==> src/rtl/apb2axi_pkg.sv <==
// Shared types for the APB-to-AXI bridge completion path.
// Widths, response codes, the completion FIFO entry and the builder FSM states.
package apb2axi_pkg;

  localparam int unsigned AXI_ID_W   = 4;
  localparam int unsigned AXI_DATA_W = 64;
  localparam int unsigned BEAT_IDX_W = 8;

  localparam logic [1:0] RESP_OKAY   = 2'b00;
  localparam logic [1:0] RESP_EXOKAY = 2'b01;
  localparam logic [1:0] RESP_SLVERR = 2'b10;
  localparam logic [1:0] RESP_DECERR = 2'b11;

  typedef struct packed {
    logic                  is_wr;
    logic [AXI_ID_W-1:0]   id;
    logic [1:0]            resp;
    logic [AXI_DATA_W-1:0] data;
    logic                  last;
    logic [BEAT_IDX_W-1:0] beat_idx;
    logic                  burst_err;
  } completion_t;

  typedef enum logic [0:0] {
    IDLE,
    RD_BURST
  } cmpl_state_e;

  typedef enum logic [0:0] {
    PRIO_B,
    PRIO_R
  } prio_e;

endpackage

==> src/rtl/axi_completion_builder.sv <==
// Arbitrates AXI B and R beats into a single registered completion stream that
// feeds the Completion FIFO; one entry per accepted beat, read bursts kept contiguous.
module axi_completion_builder
  import apb2axi_pkg::*;
(
  input  logic                  aclk,
  input  logic                  aresetn,
  input  logic                  bvalid,
  output logic                  bready,
  input  logic [AXI_ID_W-1:0]   bid,
  input  logic [1:0]            bresp,
  input  logic                  rvalid,
  output logic                  rready,
  input  logic [AXI_ID_W-1:0]   rid,
  input  logic [AXI_DATA_W-1:0] rdata,
  input  logic [1:0]            rresp,
  input  logic                  rlast,
  output logic                  cmpl_valid,
  input  logic                  cmpl_ready,
  output completion_t           cmpl_entry,
  output logic                  rd_burst_act
);

  cmpl_state_e           state_q, state_d;
  prio_e                 prio_q, prio_d;
  logic [BEAT_IDX_W-1:0] beat_cnt_q, beat_cnt_d;
  logic                  err_q, err_d;
  logic                  cmpl_valid_q, cmpl_valid_d;
  completion_t           entry_q, entry_d;

  logic grant_b, grant_r;
  logic acc, b_hs, r_hs;

  // The output register can take a new beat when empty or being popped this cycle.
  assign acc    = !cmpl_valid_q | cmpl_ready;
  assign bready = acc & grant_b;
  assign rready = acc & grant_r;
  assign b_hs   = bvalid & bready;
  assign r_hs   = rvalid & rready;

  // FSM state register
  always_ff @(posedge aclk or negedge aresetn) begin
    if (!aresetn) begin
      state_q <= IDLE;
    end else begin
      state_q <= state_d;
    end
  end

  // FSM next state
  always_comb begin
    state_d = state_q;
    unique case (state_q)
      IDLE:     if (r_hs && !rlast) state_d = RD_BURST;
      RD_BURST: if (r_hs && rlast)  state_d = IDLE;
      default:  state_d = IDLE;
    endcase
  end

  // FSM outputs: grants and burst status
  always_comb begin
    grant_b      = 1'b0;
    grant_r      = 1'b0;
    rd_burst_act = 1'b0;
    unique case (state_q)
      IDLE: begin
        if (bvalid && rvalid) begin
          grant_b = (prio_q == PRIO_B);
          grant_r = (prio_q == PRIO_R);
        end else begin
          grant_b = bvalid;
          grant_r = rvalid;
        end
      end
      RD_BURST: begin
        grant_r      = 1'b1;
        rd_burst_act = 1'b1;
      end
      default: begin
        grant_b = 1'b0;
        grant_r = 1'b0;
      end
    endcase
  end

  // Priority only rotates on contended handshakes; a finished burst hands the next turn to B.
  always_comb begin
    prio_d = prio_q;
    if (state_q == RD_BURST && r_hs && rlast) begin
      prio_d = PRIO_B;
    end else if (state_q == IDLE && bvalid && rvalid && (b_hs || r_hs)) begin
      prio_d = (prio_q == PRIO_B) ? PRIO_R : PRIO_B;
    end
  end

  always_comb begin
    beat_cnt_d = beat_cnt_q;
    err_d      = err_q;
    if (r_hs) begin
      if (rlast) begin
        beat_cnt_d = '0;
        err_d      = 1'b0;
      end else begin
        if (beat_cnt_q != '1) beat_cnt_d = beat_cnt_q + BEAT_IDX_W'(1);
        err_d = err_q | rresp[1];
      end
    end
  end

  // Output stage: load on accept, otherwise hold until popped.
  always_comb begin
    entry_d      = entry_q;
    cmpl_valid_d = cmpl_valid_q & !cmpl_ready;
    if (b_hs) begin
      cmpl_valid_d       = 1'b1;
      entry_d.is_wr      = 1'b1;
      entry_d.id         = bid;
      entry_d.resp       = bresp;
      entry_d.data       = '0;
      entry_d.last       = 1'b1;
      entry_d.beat_idx   = '0;
      entry_d.burst_err  = bresp[1];
    end else if (r_hs) begin
      cmpl_valid_d       = 1'b1;
      entry_d.is_wr      = 1'b0;
      entry_d.id         = rid;
      entry_d.resp       = rresp;
      entry_d.data       = rdata;
      entry_d.last       = rlast;
      entry_d.beat_idx   = beat_cnt_q;
      entry_d.burst_err  = err_q | rresp[1];
    end
  end

  always_ff @(posedge aclk or negedge aresetn) begin
    if (!aresetn) begin
      prio_q       <= PRIO_B;
      beat_cnt_q   <= '0;
      err_q        <= 1'b0;
      cmpl_valid_q <= 1'b0;
      entry_q      <= '0;
    end else begin
      prio_q       <= prio_d;
      beat_cnt_q   <= beat_cnt_d;
      err_q        <= err_d;
      cmpl_valid_q <= cmpl_valid_d;
      entry_q      <= entry_d;
    end
  end

  assign cmpl_valid = cmpl_valid_q;
  assign cmpl_entry = entry_q;

endmodule

==> config.mk <==
export PLATFORM = ihp-sg13g2
export DESIGN_NAME = axi_completion_builder
export DESIGN_NICKNAME = d
export VERILOG_FILES = /design/src/rtl/apb2axi_pkg.sv /design/src/rtl/axi_completion_builder.sv
export SDC_FILE = /design/constraint.sdc
export NUM_CORES = 1
export LEC_CHECK = 0
export BUFFER_PORTS_ARGS = -buffer_cell sg13g2_buf_2
export CORE_MARGIN = 24
export CORE_UTILIZATION = 51
export CTS_BUF_LIST = sg13g2_buf_4 sg13g2_buf_8
export CTS_CLUSTER_DIAMETER = 100
export DETAILED_ROUTE_END_ITERATION = 8
export HOLD_SLACK_MARGIN = 0.02
export MAX_ROUTING_LAYER = Metal4
export PLACE_DENSITY_LB_ADDON = 0.05
export SKIP_LAST_GASP = 1
export SLEW_MARGIN = 15
export SYNTH_ARGS = -nofsm -noshare
export SYNTH_HDL_FRONTEND = slang
export SYNTH_SLANG_ARGS = --single-unit
==> constraint.sdc <==
create_clock -name aclk -period 1.1 [get_ports aclk]
set_clock_uncertainty 0.1 [all_clocks]
set_input_delay 0.11 -clock aclk [delete_from_list [all_inputs] [get_ports aclk]]
set_output_delay 0.11 -clock aclk [all_outputs]
set_load 0.01 [all_outputs]
==> results of run 1 <==
[through the flow]
| stage | setup WS [ps] | cells | hold WS (ps) |
|---|---|---|---|
| floorplan | 45.6 | 365 | 107 |
| global placement | 8.11 | 575 | 175 |
| detailed placement | -14.1 | 575 | 174 |
| CTS | -72.1 | 687 | 25.9 |
| global route | -180 | 687 | 45.4 |
| finish | -98.6 | 687 | 48.5 |
[placed cells by master, fill, tap and decap left out, drive strengths merged]
cell type    Yosys  layout
and4             1       1
nand2b           2       2
o21ai            5       5
dfrbpq          93      93
a21oi           29      29
or2              1       1
buf             25     265
nand3b           1       1
or3              1       1
dlygate4sd3      0      79
mux2            14      14
nor2b            7       7
inv             64      67
a22oi           58      58
nor2             5       5
nand2           39      39
nand3            5       5
nor4             1       1
and2             4       4
a21o             5       5
nor3             2       2
a221oi           3       3
[state kept, by name, summed over array words and instances, names as in the netlist]
name,cells
beat_cnt_q,8
cmpl_entry,81
cmpl_valid,1
err_q,1
prio_q,1
state_q,1
[how the worst min path moves through the flow]
stage	start	endpoint	slack (ps)	depth (start not counted)
final	bvalid	prio_q	50	4
after detailed placement	err_q	err_q	170	2
after global routing	bvalid	prio_q	50	4
after global placement	err_q	err_q	170	2
after CTS	bvalid	prio_q	30	4
after floorplan	aresetn	beat_cnt_q[0]	110	0
[cells in the mapped netlist (all sizes together)]
library cell / number
o21ai: 5
inv: 64
or2: 1
a221oi: 3
mux2: 14
a22oi: 58
a21o: 5
and4: 1
nand3: 5
nor2: 5
buf: 25
nor2b: 7
dfrbpq: 93
and2: 4
a21oi: 29
nand2: 39
nand2b: 2
nor3: 2
nand3b: 1
nor4: 1
or3: 1
[layer usage]
| metal | vias to the layer above | GRT usage, % | routed length [µm] |
|---|---|---|---|
| Metal1 | 1955 | - | - |
| Metal3 | 99 | 13.7 | 8090 |
| Metal2 | 1800 | 25.6 | 11200 |
| Metal5 | - | - | 0 |
| Metal4 | 0 | 0 | 512 |
[logic make-up after synthesis]
logic type | Yosys count
flip-flops | 93
AO/OA/AOI/OAI | 100
multiplexers | 14
AND/OR/NAND/NOR | 69
buffers and inverters | 89
[final cells by class]
type                       instances  area [µm²]
sequential                        93        4560
clock inverter                     3        16.3
fill                             456        2240
multi-input combinational        183        1890
inverter                          64         350
timing repair buffer             327        3890
clock buffer                      17         392
[tightest hold or removal path, delay by kind of cell]
| family | cells | cell delay (ps) |
|---|---|---|
| buf+inv | 2 | 150 |
| compound gates | 1 | 60 |
| mux | 1 | 110 |
[power breakdown]
part	internal, mW	switching (mW)
Combinational	1.13	0.978
Sequential	5.49	0.242
Clock	1.10	0.829
Total	7.72	2.05
[timing repair]
item                                   in CTS  in global routing
setup buffers                              13                  3
pin swaps                                   4                 10
gates cloned                                0                  0
resized for setup                          10                 21
endpoints found under the hold margin      79                  0
setup endpoints to repair                   3                 91
hold buffers                               79                  0
==> impl_metrics.tcl, run 1 <==
set metrics [dict create \
    status "finished with violations" \
    violations "max-fanout violations, negative setup slack" \
    synthToLayoutAreaGrowth_pct 56.0 \
    setup_tns_ps -1840 \
    synth-xor-area-share_pct 0 \
    worst_ep_required_time_ps 890 \
    synth_mux_area_share_pct 3.57 \
    wl_per_cell_um 28.8 \
    syn_nets 447 \
    grtUsageTotal_pct 13.1 \
    synth.distinct_cells 25 \
    endpoint_kind "primary output" \
    finalPower_mw 9.77 \
    worst-setup-path-type "reg2out" \
    synth_seq_cells 93 \
    grt-ovfl-total 0 \
    critical_path_buf_inv_count 3 \
    cts_root_buffer "buf_4" \
    nets 768 \
    yosysTopAreaCellShare_pct 64.1 \
    critPathCapture "bready" \
    synth_warnings 1 \
    dieArea_um2 27600 \
    crit_top_cell "buf_8" \
    synth_comb_area_leader "compound AO/OA/AOI/OAI gates" \
    drv_fanout 1 \
    startpoint_type "register" \
    seq_area_frac_synth_pct 64.1 \
    timing.rr.start "state_q" \
    arrival_ps 990 \
    crit_cells 6 \
    grt_max_degree 17 \
    clk_latency_ps 330 \
    synthSimpleGateAreaFrac_pct 7.99 \
    r2r_setup_slack_ps -70 \
    row_count 30 \
    globalplace.congestion 0.686 \
    dr.first_iter.drc_count 171 \
    fin_area_um2 11100 \
    ios 167 \
    worst_slack_ps -98.6 \
    layout_min_cycle_time_ps 1200 \
    clockBufferDepth 2 \
    crit_chain "nor2b_2, buf_2, nand2_2, a21oi_2, buf_8, buf_8" \
    nWellTaps 0 \
    rsz0062_at_grt "yes" \
    n_antenna_cell 0 \
    slew_headroom_pct 90.6 \
    io_buffers 166 \
    cp-startpoint "state_q" \
    placed_area_um2 9070 \
    cts_tree "done" \
    num_vias 3854 \
    peakVddDrop_mv 8.46 \
    hp-class "in2reg" \
    worst_slew_pin_slew_ps 236 \
    synth_compound_gate_area_share_pct 14.7 \
    clk_pin_slew_ps 40 \
    setup_violations 65 \
    grt_pass1_vias 3991 \
    core_um2 13300 \
    grt_pass1_wl_um 29800 \
    post_drt_via_cell_ratio 5.61 \
    antenna_found_initial 0 \
    ant_nets 0 \
    synth.area.top_cells "dfrbpq_1 (64%), a22oi_1 (8.9%), inv_1 (4.9%)" \
    cp_slowest_cell "dfrbpq_1" \
    p_leak_nw 259 \
    synth_top_area_cell "dfrbpq_1" \
    final_util_pct 83.2 \
    cts_buffers 17 \
    cts_sinks 93 \
    drive_gt1_share_pct 34.5 \
    htree_levels 4 \
    start_util_pct 53.3 \
    die_w_um 166 \
    netlist_area_um2 7110 \
    syn_inst 365 \
    synth_area_per_cell_um2 19.5 \
    drt_pass1_iterations 4 \
    crit_fanout 2 \
    drv_cap 0 \
    slew_violations 0 \
    hold_viol 0 \
    reg2reg_depth 8 \
    power_density_nw_per_um2 881 \
    routed_wl_um 19800 \
    drc 0 \
    period_share_pct 109 \
    timing.rr.end "cmpl_entry[46]" \
    crit_path_max_incr_delay_ps 180 \
    max_freq_mhz 834 \
    die_h_um 166 \
    crit_family "buffers and inverters" \
    hpwlAfterDp_um 13500 \
]
(Power assumes the default switching activity.)
==> run 2, diff against run 1 <==
--- a/config.mk
+++ b/config.mk
@@ -7,7 +7,7 @@
 export LEC_CHECK = 0
 export BUFFER_PORTS_ARGS = -buffer_cell sg13g2_buf_2
 export CORE_MARGIN = 24
-export CORE_UTILIZATION = 51
+export CORE_UTILIZATION = 39
 export CTS_BUF_LIST = sg13g2_buf_4 sg13g2_buf_8
 export CTS_CLUSTER_DIAMETER = 100
 export DETAILED_ROUTE_END_ITERATION = 8
==> run 2 against run 1 <==
Compared with the run above:
- the flow still finishes with violations (max-fanout violations, negative setup slack)
- maximum frequency is 0.79% higher
- final cell count rose by 2.3%
- sequential share of layout area is 1.5 points lower
- via count shrank 4.4%
- die area grew 21%
- first-iteration DRC count increased by 35%
- core utilization shrank 19 points
- wire length is 4.9% lower
- critical endpoint is now rready
- largest cell class unchanged
- highest routed layer unchanged
==> impl_metrics.tcl, run 2 (same netlist as run 1, synthesis figures left out) <==
set metrics [dict create \
    crit_path_max_incr_delay_ps 180 \
    drc 0 \
    layout.cells.non_filler 703 \
    dp.cells 582 \
    layout_min_cycle_time_ps 1190 \
    grt_max_degree 17 \
    cts_root_buffer "buf_4" \
    cp_slowest_cell "dfrbpq_1" \
    worst_slew_pin_slew_ps 234 \
    final_common_cell "buf_2" \
    drt_pass1_iterations 4 \
    grt_pass1_vias 4120 \
    fin_area_um2 11500 \
    period_share_pct 108 \
    drv_cap 0 \
    arrival_ps 980 \
    grt-ovfl-total 0 \
    start_util_pct 39.8 \
    die_w_um 183 \
    drv_fanout 1 \
    power_density_nw_per_um2 854 \
    endpoint_kind "primary output" \
    post_drt_via_cell_ratio 5.24 \
    grt_use_metal4_pct 0 \
    n_antenna_cell 0 \
    num_vias 3685 \
    cts_sinks 93 \
    ios 167 \
    die_h_um 183 \
    max_freq_mhz 841 \
    hpwlAfterDp_um 13800 \
    top_usage_layer "Metal2" \
    placed_area_um2 9120 \
    htree_levels 4 \
    nets 784 \
    slew_violations 0 \
    crit_family "buffers and inverters" \
    drive_gt1_share_pct 35.0 \
    worst_slack_ps -89.3 \
    grt_pass1_wl_um 28900 \
    globalplace.congestion 0.709 \
    metal2_usage_pct 19.5 \
    startpoint_type "register" \
    dieArea_um2 33500 \
    crit_top_cell "buf_2" \
    crit_fanout 4 \
    cts_tree "done" \
    rsz0062_at_grt "yes" \
    grtUsageTotal_pct 10.6 \
    wl_per_cell_um 26.8 \
    peakVddDrop_mv 21.5 \
    violations "max-fanout violations, negative setup slack" \
    largest_reg_flops 81 \
    clockBufferDepth 2 \
    cts_buffers 17 \
    hold_viol 0 \
    use_metal3_pct 12.0 \
    p_leak_nw 514 \
    synthToLayoutAreaGrowth_pct 61.9 \
    io_buffers 166 \
    critical_path_buf_inv_count 3 \
    hp-class "in2reg" \
    nWellTaps 0 \
    slew_headroom_pct 90.7 \
    core_um2 17800 \
    clk_pin_slew_ps 40 \
    fillerInstances 834 \
    crit_chain "inv_1, buf_2, nand2_1, a21oi_1, nor2_2, buf_2" \
    antenna_found_initial 0 \
    routed_wl_um 18800 \
    clk_latency_ps 330 \
    status "finished with violations" \
    worst_ep_required_time_ps 890 \
    row_count 35 \
    mostFrequentLayoutCells "buf_2 (182), dfrbpq_1 (92), dlygate4sd3_1 (80)" \
    ant_nets 0 \
    setup_violations 41 \
    dr.first_iter.drc_count 231 \
    worst-setup-path-type "reg2out" \
]
## run 2: cell count changes in the layout (fill, tap and decap cells not counted), sizes merged
cell	previous run	this run
dlygate4sd3	79	80
buf	265	280
## run 2: what timing repair did
action	in CTS	in global routing
setup buffers	15	8
endpoints found under the setup margin	38	89
pin swaps	14	38
hold buffers	80	0
hold endpoints to repair	81	0
gates resized for setup	28	31
## run 2: area by class of cell
cell class	instances	area (µm²)	area share (%)
clock buffers	17	392	3.40
clock inverters	3	16.3	0.142
inverters	64	350	3.04
multi-input cells	183	1920	16.6
flip-flops and latches	93	4560	39.6
repair buffers	343	4280	37.2
## run 2: path summary, 6_finish.rpt
kind / from / slack [ps] / depth (start not counted) / end
max: prio_q / -90 / 6 / rready
min: rvalid / 110 / 4 / state_q
max reg2reg: cmpl_valid / -40 / 6 / beat_cnt_q[2]
min reg2reg: err_q / 190 / 2 / err_q
max in group asynchronous: aresetn / 100 / 5 / cmpl_entry[4]
min in group asynchronous: aresetn / 290 / 2 / cmpl_entry[58]
## run 2: through the flow
stage	power, mW	hold WS [ps]	setup WS (ps)	utilization (%)	setup TNS (ps)
CTS	9.80	61.1	-73.4	62.6	-1080
finish	9.84	110	-89.3	64.5	-578
floorplan	6.53	107	45.6	-	0
global placement	7.50	173	-42.9	51.1	-736
detailed placement	7.53	179	-224	51.1	-3240
global route	10.3	97.2	-138	64.5	-3630
## run 2: layer usage
metal   wire (µm)  up-vias
Metal1          -     1980
Metal2      10500     1660
Metal3       8080       45
Metal4        254        0
Metal5          0        -
## run 2: power by group
group | switching, mW | internal (mW)
logic | 0.956 | 1.23
registers | 0.232 | 5.49
clock network | 0.824 | 1.10
total | 2.01 | 7.82
## run 2: tightest hold or removal path, stage by stage
cell     delay [ps]
buf_2           100
nand2_2          90
buf_8           100
a21o_1           90
